File: src/rtl/peripheral_cs_initiator.sv
// Bus initiator for the peripheral register block: single read/write/poll commands in,
// one-cycle req pulses out on the cs port, registered read/poll results back over valid/ready.
module peripheral_cs_initiator #(
    parameter int unsigned READ_LATENCY = 1,
    parameter int unsigned POLL_GAP     = 4,
    parameter int unsigned POLL_MAX     = 1024
) (
    input  logic        clock_i,
    input  logic        reset_i,
    input  logic        cmd_valid_i,
    output logic        cmd_ready_o,
    input  logic        cmd_rw_i,
    input  logic        cmd_poll_i,
    input  logic [26:0] cmd_add_i,
    input  logic [31:0] cmd_data_i,
    input  logic [31:0] cmd_mask_i,
    output logic        req_o,
    output logic        rw_o,
    output logic [26:0] add_o,
    output logic [31:0] data_o,
    input  logic [31:0] data_i,
    output logic        rsp_valid_o,
    input  logic        rsp_ready_i,
    output logic [31:0] rsp_data_o,
    output logic        rsp_timeout_o,
    output logic        busy_o
);
    localparam int unsigned CNT_MAX = (READ_LATENCY > POLL_GAP) ? READ_LATENCY : POLL_GAP;
    localparam int unsigned CNT_W   = $clog2(CNT_MAX + 1);
    localparam int unsigned POLL_W  = $clog2(POLL_MAX + 1);

    typedef enum logic [2:0] {
        IDLE,
        ISSUE,
        WAIT,
        RESP,
        GAP
    } state_t;

    state_t             state;
    state_t             state_next;
    logic               poll;
    logic [31:0]        mask;
    logic [CNT_W-1:0]   cnt;
    logic [POLL_W-1:0]  poll_cnt;
    logic               hit;
    logic               last_cycle;
    logic               poll_done;

    assign cmd_ready_o = (state == IDLE);

    // add_o/rw_o/data_o are loaded at accept and reused for every poll re-issue; data_o holds the match value.
    assign hit        = ((data_i ^ data_o) & mask) == '0;
    assign last_cycle = (cnt == CNT_W'(1));
    assign poll_done  = (poll_cnt == POLL_W'(POLL_MAX));

    always_comb begin
        state_next = state;
        case (state)
            IDLE:  if (cmd_valid_i) state_next = ISSUE;
            ISSUE: state_next = rw_o ? IDLE : WAIT;
            WAIT: begin
                if (last_cycle) begin
                    if (!poll || hit || poll_done) state_next = RESP;
                    else if (POLL_GAP == 0)        state_next = ISSUE;
                    else                           state_next = GAP;
                end
            end
            GAP:   if (cnt <= CNT_W'(1)) state_next = ISSUE;
            RESP:  if (rsp_ready_i) state_next = IDLE;
            default: state_next = IDLE;
        endcase
    end

    always_ff @(posedge clock_i) begin
        if (reset_i) begin
            state         <= IDLE;
            req_o         <= 1'b0;
            rw_o          <= 1'b0;
            add_o         <= '0;
            data_o        <= '0;
            rsp_valid_o   <= 1'b0;
            rsp_data_o    <= '0;
            rsp_timeout_o <= 1'b0;
            busy_o        <= 1'b0;
            poll          <= 1'b0;
            mask          <= '0;
            cnt           <= '0;
            poll_cnt      <= '0;
        end else begin
            state       <= state_next;
            req_o       <= (state_next == ISSUE);
            rsp_valid_o <= (state_next == RESP);
            busy_o      <= (state_next != IDLE);

            case (state)
                IDLE: begin
                    if (cmd_valid_i) begin
                        rw_o     <= cmd_rw_i & ~cmd_poll_i;
                        poll     <= cmd_poll_i;
                        add_o    <= cmd_add_i;
                        data_o   <= cmd_data_i;
                        mask     <= cmd_mask_i;
                        poll_cnt <= POLL_W'(1);
                    end
                end
                ISSUE: cnt <= CNT_W'(READ_LATENCY);
                WAIT: begin
                    if (last_cycle) begin
                        rsp_data_o <= data_i;
                        if (state_next == RESP) begin
                            rsp_timeout_o <= poll & ~hit;
                        end else begin
                            poll_cnt <= poll_cnt + POLL_W'(1);
                            cnt      <= CNT_W'(POLL_GAP);
                        end
                    end else begin
                        cnt <= cnt - CNT_W'(1);
                    end
                end
                GAP: cnt <= cnt - CNT_W'(1);
                default: ;
            endcase
        end
    end
endmodule

File: config.mk
export PLATFORM = asap7
export DESIGN_NAME = peripheral_cs_initiator
export DESIGN_NICKNAME = d
export VERILOG_FILES = /design/src/rtl/peripheral_cs_initiator.sv
export SDC_FILE = /design/constraint.sdc
export NUM_CORES = 1
export LEC_CHECK = 0
export ABC_AREA = 1
export BUFFER_PORTS_ARGS = -buffer_cell BUFx3_ASAP7_75t_R
export CAP_MARGIN = 5
export CORE_ASPECT_RATIO = 1.2
export CORE_MARGIN = 1
export CORE_UTILIZATION = 53
export CORNER = WC
export CTS_CLUSTER_SIZE = 20
export DETAILED_ROUTE_END_ITERATION = 8
export PLACE_DENSITY_LB_ADDON = 0.05
export SLEW_MARGIN = 40
export SYNTH_ARGS = -nofsm -noshare
export SYNTH_HDL_FRONTEND = slang
export SYNTH_SLANG_ARGS = --single-unit
File: constraint.sdc
# times in ps, capacitances in fF
create_clock -name clock_i -period 560 [get_ports clock_i]
set_input_delay 56 -clock clock_i [delete_from_list [all_inputs] [get_ports clock_i]]
set_output_delay 56 -clock clock_i [all_outputs]
set_load 1 [all_outputs]
File: asap7_excerpts/config.mk
# Excerpt of asap7/config.mk
# A value set with ?= is a default, which the design's own settings replace.
export DONT_USE_CELLS          = *x1p*_ASAP7* *xp*_ASAP7*
export DONT_USE_CELLS          += SDF* ICG*
export IO_PLACER_H             ?= M4
export IO_PLACER_V             ?= M5
export MIN_ROUTING_LAYER       ?= M2
export MIN_CLK_ROUTING_LAYER   ?= M4
export MAX_ROUTING_LAYER       ?= M7
File: asap7_excerpts/tech.lef
# Excerpt of asap7/lef/asap7_tech_1x_201209.lef
LAYER M1
  TYPE ROUTING ;
  DIRECTION VERTICAL ;
  PITCH 0.036 ;
  WIDTH 0.018 ;
END M1
LAYER M2
  TYPE ROUTING ;
  DIRECTION HORIZONTAL ;
  WIDTH 0.018 ;
  PITCH 0.045 0.036 ;
END M2
LAYER M3
  TYPE ROUTING ;
  DIRECTION VERTICAL ;
  PITCH 0.036 ;
  WIDTH 0.018 ;
END M3
LAYER M4
  TYPE ROUTING ;
  DIRECTION HORIZONTAL ;
  PITCH 0.048 ;
  WIDTH 0.024 ;
END M4
LAYER M5
  TYPE ROUTING ;
  DIRECTION VERTICAL ;
  PITCH 0.048 ;
  WIDTH 0.024 ;
END M5
LAYER M6
  TYPE ROUTING ;
  DIRECTION HORIZONTAL ;
  PITCH 0.064 ;
  WIDTH 0.032 ;
END M6
LAYER M7
  TYPE ROUTING ;
  DIRECTION VERTICAL ;
  PITCH 0.064 ;
  WIDTH 0.032 ;
  TYPE ROUTING ;
  DIRECTION VERTICAL ;
END M7
# Excerpt of asap7/lef/asap7sc7p5t_28_R_1x_220121a.lef
SITE asap7sc7p5t
  CLASS CORE ;
  SIZE 0.054 BY 0.270 ;
END asap7sc7p5t
File: asap7_excerpts/setRC.tcl
# Excerpt of asap7/setRC.tcl
# Resistance in kohm and capacitance in fF, per um of wire. Final timing uses extracted values instead.
set_layer_rc -layer M2 -resistance 4.62311E-02 -capacitance 1.84542E-01
set_layer_rc -layer M3 -resistance 3.63251E-02 -capacitance 1.53955E-01
set_layer_rc -layer M4 -resistance 2.03083E-02 -capacitance 1.89434E-01
set_layer_rc -layer M5 -resistance 1.93005E-02 -capacitance 1.71593E-01
set_layer_rc -layer M6 -resistance 1.18619E-02 -capacitance 1.76146E-01
set_layer_rc -layer M7 -resistance 1.25311E-02 -capacitance 1.47030E-01
set_wire_rc -signal -resistance 3.23151E-02 -capacitance 1.73323E-01
set_wire_rc -clock -resistance 5.13971E-02 -capacitance 1.44549E-01
File: asap7_excerpts/cells.lib
/* An excerpt, not the whole library; the values are those that the flow read. It holds, for a
   selection of cell families, the type with the most total area after synthesis. It also covers
   part of the worst setup path after layout. Delay tables are given for some arcs of that path, cut
   to the rows and columns near its slews and loads. The other tables are samples, cut to their
   first index points. All files have the units and conditions of the first. Everything else is left
   out. */
/* asap7/lib/NLDM/asap7sc7p5t_AO_RVT_SS_nldm_211120.lib.gz */
library (asap7sc7p5t_AO_RVT_SS_nldm_211120) {
  delay_model : table_lookup;
  capacitive_load_unit (1,ff);
  leakage_power_unit : "1pW";
  time_unit : "1ps";
  voltage_unit : "1V";
  nom_temperature : 100;
  nom_voltage : 0.63;
  operating_conditions (PVT_0P63V_100C) {
    process : 1;
    temperature : 100;
    voltage : 0.63;
  }
  lu_table_template (delay_template_7x7_x1) {
    variable_1 : input_net_transition;
    variable_2 : total_output_net_capacitance;
  }
  cell (AOI21x1_ASAP7_75t_R) {
    area : 0.11664;
    pin (Y) {
      direction : output;
      function : "(!A1 * !B) + (!A2 * !B)";
      timing () {
        related_pin : "A2";
        timing_sense : negative_unate;
        timing_type : combinational;
        cell_rise (delay_template_7x7_x1) {
          index_1 ("10, 20, 40, 80");
          index_2 ("0.36, 0.72, 1.44, 2.88, 5.76");
          values ( \
            "13.9075, 16.2542, 20.8773, 30.0598, 48.3105", \
            "16.424, 18.8221, 23.4439, 32.6812, 50.951", \
            "19.9613, 22.8421, 28.1972, 37.7186, 55.9967", \
            "24.6821, 28.2825, 34.9589, 46.445, 66.3129" \
          );
        }
      }
    }
    pin (A1) {
      direction : input;
      capacitance : 1.02945;
    }
    pin (A2) {
      direction : input;
      capacitance : 0.885352;
    }
    pin (B) {
      direction : input;
      capacitance : 1.06635;
    }
  }
}
/* asap7/lib/NLDM/asap7sc7p5t_INVBUF_RVT_SS_nldm_220122.lib.gz */
library (asap7sc7p5t_INVBUF_RVT_SS_nldm_211120) {
  lu_table_template (delay_template_7x7_x1) {
    variable_1 : input_net_transition;
    variable_2 : total_output_net_capacitance;
  }
  cell (INVx2_ASAP7_75t_R) {
    area : 0.05832;
    pin (Y) {
      direction : output;
      function : "!A";
      timing () {
        related_pin : "A";
        timing_sense : negative_unate;
        timing_type : combinational;
        cell_rise (delay_template_7x7_x1) {
          index_1 ("80, 160");
          index_2 ("5.76, 11.52, 23.04");
          values ( \
            "49.1032, 69.9361, 106.631", \
            "65.9546, 95.3076, 137.415" \
          );
        }
      }
    }
    pin (A) {
      direction : input;
      capacitance : 1.10936;
    }
  }
}
/* asap7/lib/NLDM/asap7sc7p5t_OA_RVT_SS_nldm_211120.lib.gz */
library (asap7sc7p5t_OA_RVT_SS_nldm_211120) {
  lu_table_template (delay_template_7x7_x1) {
    variable_1 : input_net_transition;
    variable_2 : total_output_net_capacitance;
  }
  cell (OA21x2_ASAP7_75t_R) {
    area : 0.10206;
    leakage_power () {
      value : 2495.68;
    }
    pin (Y) {
      direction : output;
      function : "(A1 * B) + (A2 * B)";
    }
    pin (A1) {
      direction : input;
      capacitance : 0.513005;
    }
    pin (A2) {
      direction : input;
      capacitance : 0.542924;
    }
    pin (B) {
      direction : input;
      capacitance : 0.531608;
    }
  }
  cell (OAI21x1_ASAP7_75t_R) {
    area : 0.11664;
    pin (Y) {
      direction : output;
      function : "(!A1 * !A2) + (!B)";
      timing () {
        related_pin : "A2";
        timing_sense : negative_unate;
        timing_type : combinational;
        cell_fall (delay_template_7x7_x1) {
          index_1 ("40, 80, 160");
          index_2 ("0.72, 1.44");
          values ( \
            "18.8855, 22.7291", \
            "24.6344, 29.6402", \
            "32.2809, 39.1273" \
          );
        }
      }
    }
    pin (A1) {
      direction : input;
      capacitance : 1.02824;
    }
    pin (A2) {
      direction : input;
      capacitance : 0.874367;
    }
    pin (B) {
      direction : input;
      capacitance : 1.16756;
    }
  }
}
/* asap7/lib/NLDM/asap7sc7p5t_SEQ_RVT_SS_nldm_220123.lib */
library (asap7sc7p5t_SEQ_RVT_SS_nldm_220123) {
  lu_table_template (delay_template_7x7) {
    variable_1 : input_net_transition;
    variable_2 : total_output_net_capacitance;
  }
  power_lut_template (passive_power_template_7x1) {
    variable_1 : input_transition_time;
  }
  cell (DFFHQNx1_ASAP7_75t_R) {
    area : 0.2916;
    leakage_power () {
      value : 3148.24;
    }
    pin (QN) {
      direction : output;
      function : "IQN";
      timing () {
        related_pin : "CLK";
        timing_sense : non_unate;
        timing_type : rising_edge;
        cell_rise (delay_template_7x7) {
          index_1 ("10, 20, 40, 80");
          index_2 ("1.44, 2.88");
          values ( \
            "78.3365, 90.8545", \
            "82.0118, 94.5251", \
            "88.81, 101.323", \
            "99.1698, 111.686" \
          );
        }
      }
    }
    pin (CLK) {
      direction : input;
      capacitance : 0.446638;
      internal_power () {
        when : "(!D * !QN)";
        fall_power (passive_power_template_7x1) {
          index_1 ("5, 10, 20");
          values ( \
            "0.451302, 0.449199, 0.445102" \
          );
        }
      }
    }
    pin (D) {
      direction : input;
      capacitance : 0.524726;
    }
    ff (IQN,IQNN) {
      clocked_on : "CLK";
      next_state : "!D";
    }
  }
}
/* asap7/lib/NLDM/asap7sc7p5t_SIMPLE_RVT_SS_nldm_211120.lib.gz */
library (asap7sc7p5t_SIMPLE_RVT_SS_nldm_211120) {
  lu_table_template (delay_template_7x7_x1) {
    variable_1 : input_net_transition;
    variable_2 : total_output_net_capacitance;
  }
  cell (NAND2x1_ASAP7_75t_R) {
    area : 0.08748;
    leakage_power () {
      value : 1019.9;
    }
    pin (Y) {
      direction : output;
      function : "(!A) + (!B)";
      timing () {
        related_pin : "A";
        timing_sense : negative_unate;
        timing_type : combinational;
        cell_rise (delay_template_7x7_x1) {
          index_1 ("10, 20, 40");
          index_2 ("0.72, 1.44");
          values ( \
            "16.7544, 21.5823", \
            "20.3222, 25.1208", \
            "27.0473, 32.5429" \
          );
        }
      }
    }
    pin (A) {
      direction : input;
      capacitance : 0.924899;
    }
    pin (B) {
      direction : input;
      capacitance : 0.924444;
    }
  }
  cell (NOR2x1_ASAP7_75t_R) {
    area : 0.08748;
    pin (Y) {
      direction : output;
      function : "(!A * !B)";
      timing () {
        related_pin : "A";
        timing_sense : negative_unate;
        timing_type : combinational;
        cell_fall (delay_template_7x7_x1) {
          index_1 ("20, 40");
          index_2 ("0.72, 1.44, 2.88");
          values ( \
            "17.4058, 21.118, 28.2535", \
            "23.6587, 28.3449, 35.9602" \
          );
        }
      }
    }
    pin (A) {
      direction : input;
      capacitance : 0.940205;
    }
    pin (B) {
      direction : input;
      capacitance : 0.955654;
    }
  }
}
-- Cells and area after synthesis, for the excerpt's cell types
- cells by type (cell type ; number ; total area (um^2)):
    DFFHQNx1 ; 146 ; 42.574
    NAND2x1 ; 166 ; 14.522
    OA21x2 ; 120 ; 12.247
    AOI21x1 ; 53 ; 6.182
    NOR2x1 ; 29 ; 2.537
    OAI21x1 ; 13 ; 1.516
    INVx2 ; 5 ; 0.292
    types not in the excerpt (24) ; 411 ; 33.505
    total ; 943 ; 113.374

-- Worst setup path after layout, arc by arc
Extracted parasitics: loads include the wires, and delays are computed at the effective capacitance, not at the whole load.
- kind: register to register
- launch clock arrival: 124.7 ps
- arcs (cell type ; pins ; edges ; wire delay to the input (ps) ; input transition (ps) ; output load (fF) ; cell delay (ps)):
    DFFHQNx1 ; CLK -> QN ; rise -> rise ; 0.0 ; 25.2 ; 2.80 ; 95.5
    INVx3 ; A -> Y ; rise -> fall ; 0.2 ; 58.2 ; 2.57 ; 21.3
    NAND2x1 ; B -> Y ; fall -> rise ; 0.2 ; 22.7 ; 2.18 ; 28.2
    NAND2x1 ; A -> Y ; rise -> fall ; 0.1 ; 41.8 ; 1.01 ; 20.2
    NAND2x1 ; B -> Y ; fall -> rise ; 0.1 ; 22.9 ; 1.67 ; 24.7
    NOR2x1 ; B -> Y ; rise -> fall ; 0.3 ; 35.3 ; 1.13 ; 22.1
    NAND2x1 ; A -> Y ; fall -> rise ; 0.1 ; 21.6 ; 1.36 ; 25.1
    NOR2x1 ; A -> Y ; rise -> fall ; 0.2 ; 30.7 ; 0.96 ; 22.2
    AOI21x1 ; A2 -> Y ; fall -> rise ; 0.1 ; 21.2 ; 4.86 ; 45.1
    NAND3x2 ; A -> Y ; rise -> fall ; 1.0 ; 84.1 ; 13.08 ; 58.5
    INVx2 ; A -> Y ; fall -> rise ; 3.5 ; 97.3 ; 7.08 ; 57.7
    OAI21x1 ; A2 -> Y ; rise -> fall ; 0.5 ; 74.0 ; 0.93 ; 25.1
    AOI21x1 ; A2 -> Y ; fall -> rise ; 0.1 ; 36.7 ; 0.56 ; 20.9
- arrival: 597.7 ps
- data required time: 657.5 ps
- setup slack: 59.8 ps

==> impl_metrics.ini <==
[drt]
vias_per_cell = 6.35
m2Wirelength_um = 925
routedWlPerCell_um = 1.83
routed-via-count = 9100
finalWirelength_um = 2630
drtIter0Drc = 133
wl_m3_um = 1330
first_pass_iters = 4
wl_m4_um = 259
drc = 0
drtAntennaViolNets = 0

[clock_tree]
root_buffer = BUFx4
tritoncts = built
cts_resized = 0
cts_htree_levels = 4
numCtsBuffers = 17
clk_latency_ps = 125
postCtsSetupBuffers = 0
clkSlewWorstSetupHoldPaths_ps = 25
cts_buffer_depth = 2
cts_num_sinks = 146

[cells_and_area]
syn_to_final_growth_pct = 34.9
n_antenna_cell = 0
fin_nets = 1430
final_cell_mix = BUFx3, BUFx2, NAND2x1
drive_gt1_share_pct = 55.4
final_common_cell = BUFx3
n_fill_cell = 1110

[yosys]
ys_warn_count = 1
synth_compound_area_share_pct = 27.4
syn_inst = 943
ys_seq_area_share_pct = 37.6
synthXorXnorAreaFrac_pct = 0.707
netlist_area_um2 = 113
synth_simple_gate_area_share_pct = 20.0
synth_comb_area_leader = compound AO/OA/AOI/OAI gates
synth.lib_cells_used.distinct = 31
syn_avg_cell_area_um2 = 0.120
syn_nets = 1072
synth-seq-cells = 146
synth_fa_ha_area_share_pct = 0

[timing]
worst_slack_ps = 59.8
final_hold_viol_count = 0
relSlewSlack_pct = 45.1
period_minus_slack_ps = 500
fin_tns_setup_ps = 0
worstMarginPinSlew_ps = 176
rsz0062_at_grt = false
clock-skew-final_ps = 9.50
fmax_mhz = 2000
drv_slew = 0
post-route-period-util_pct = 89.3
finalSetupViolations = 0

[worst_setup_path]
crit_required_ps = 658
cp_common_cell = NAND2x1
worst_path_max_delay_cell = DFFHQNx1
path_delay_family = simple AND/OR/NAND/NOR gates
setup.worst_path.start_class = register
path_max_fanout = 13
path_buf_inv = 2
arrival_ps = 598
critPathKind = register to register
endpoint_kind = register
path_cells = INVx3 -> NAND2x1 -> NAND2x1 -> NAND2x1 -> NOR2x1 -> NAND2x1 -> NOR2x1 -> AOI21x1 -> NAND3x2 -> INVx2 -> OAI21x1 -> AOI21x1
critPathMaxStageDelay_ps = 95

[placement]
gp_congestion = 0.564
io_buffers = 225
dp_slack_ps = 62.2
dp_hpwl_um = 1830

[global_routing]
grt_pass1_wl_um = 4100
grt_overflow = 0
grt_max_degree = 51
grt_pass1_vias = 8754
grt_usage_pct = 11.6

[die]
core_area_um2 = 212
die_x_um = 15.4
ios = 226
die-height_um = 18.0
start_util_pct = 53.6
fp-row-count = 59
dieArea_um2 = 277

[job]
max-cap-violations = 0

[power]
p_leak_nw = 2050
cellPowerDensity_nw_per_um2 = 5110
irDropWorstVdd_mv = 2.55

[worst_hold_path]
hold_class = input port to register

[run_status]
status = complete, no violations
[what timing repair did]
action	CTS	global route
hold endpoints to repair	140	20
hold buffers	187	20
setup endpoints to repair	0	0
[cells by family after synthesis]
family / Yosys count
AOI/OAI and AO/OA: 279
buffers and inverters: 270
and+or+nand+nor: 243
DFF: 146
xor gates and xnor gates: 5
[synth_stat cells]
cell | count | area share, %
NAND2x1 | 166 | 13
DFFHQNx1 | 146 | 38
INVx1 | 125 | 4.8
OA21x2 | 120 | 11
BUFx2 | 104 | 6.7
OA211x2 | 64 | 6.6
AOI21x1 | 53 | 5.5
NOR2x1 | 29 | 2.2
INVx3 | 26 | 1.7
AOI22x1 | 16 | 2.1
OAI21x1 | 13 | 1.3
NAND3x1 | 12 | 1.7
AND3x1 | 10 | 0.77
AO21x1 | 10 | 0.77
AND2x2 | 8 | 0.62
OR2x2 | 7 | 0.54
BUFx3 | 5 | 0.39
INVx2 | 5 | 0.26
XOR2x2 | 5 | 0.71
AND2x4 | 3 | 0.39
OR3x1 | 3 | 0.23
AOI211x1 | 2 | 0.31
BUFx6f | 2 | 0.26
INVx4 | 2 | 0.15
AND4x1 | 1 | 0.090
AO32x1 | 1 | 0.10
BUFx4f | 1 | 0.10
NAND2x2 | 1 | 0.13
NAND3x2 | 1 | 0.26
NOR2x2 | 1 | 0.13
OR4x1 | 1 | 0.090
[worst register-to-register path, stage delays in order, from the launching register on]
cell,delay (ps)
DFFHQNx1,95
INVx3,21
NAND2x1,28
NAND2x1,20
NAND2x1,25
NOR2x1,22
NAND2x1,25
NOR2x1,22
AOI21x1,45
NAND3x2,59
INVx2,61
OAI21x1,26
AOI21x1,21
[per-stage QoR]
step	util [%]	hold slack, ps	cells	power [mW]	instance area (um^2)
after CTS	71.3	1.69	1410	0.781	151
after floorplan	-	73.1	943	0.441	113
final	72.3	7.18	1432	0.781	153
after global placement	61.3	89.5	1191	0.486	130
after global routing	72.3	0.318	1432	0.802	153
after detailed placement	61.4	88.0	1191	0.487	130
[flip-flops by register name, indices dropped and copies added, names as in the netlist, 3 cells and up]
signal	cells
mask	32
poll_cnt	11
state	3
add_o	27
cnt	3
rsp_data_o	32
data_o	32
[final timing paths]
kind	from	end	slack, ps	depth (start not counted)
min reg2reg	rsp_timeout_o	rsp_timeout_o	89	1
max	data_o[13]	poll_cnt[8]	60	12
min	cmd_mask_i[4]	mask[4]	7	3
max reg2reg	data_o[13]	poll_cnt[8]	60	12
[metal layers]
| metal | global-route usage [%] | up-vias | part of all wire, % |
|---|---|---|---|
| M7 | 0 | - | 0 |
| M3 | 24.7 | 470 | 51 |
| M6 | 0 | 0 | 0 |
| M5 | 3.26 | 0 | 4.1 |
| M4 | 4.70 | 127 | 9.9 |
| M1 | - | 3678 | - |
| M2 | 23.7 | 4825 | 35 |
[power by group]
group	internal (mW)	leakage, nW	switching [mW]
Clock	0.176	133	0.104
Combinational	0.107	1520	0.0970
Sequential	0.277	397	0.0165
[layout make-up]
cell class	count	area, um^2	share of cell area (%)
clock inverters	7	1.78	1.16
flip-flops and latches	146	42.6	27.8
multi-input cells	527	54.5	35.7
clock buffers	25	5.72	3.74
repair buffers	451	36.9	24.2
inverters	158	7.92	5.18
well taps	118	3.44	2.25
Power figures use the tool's default switching activity.
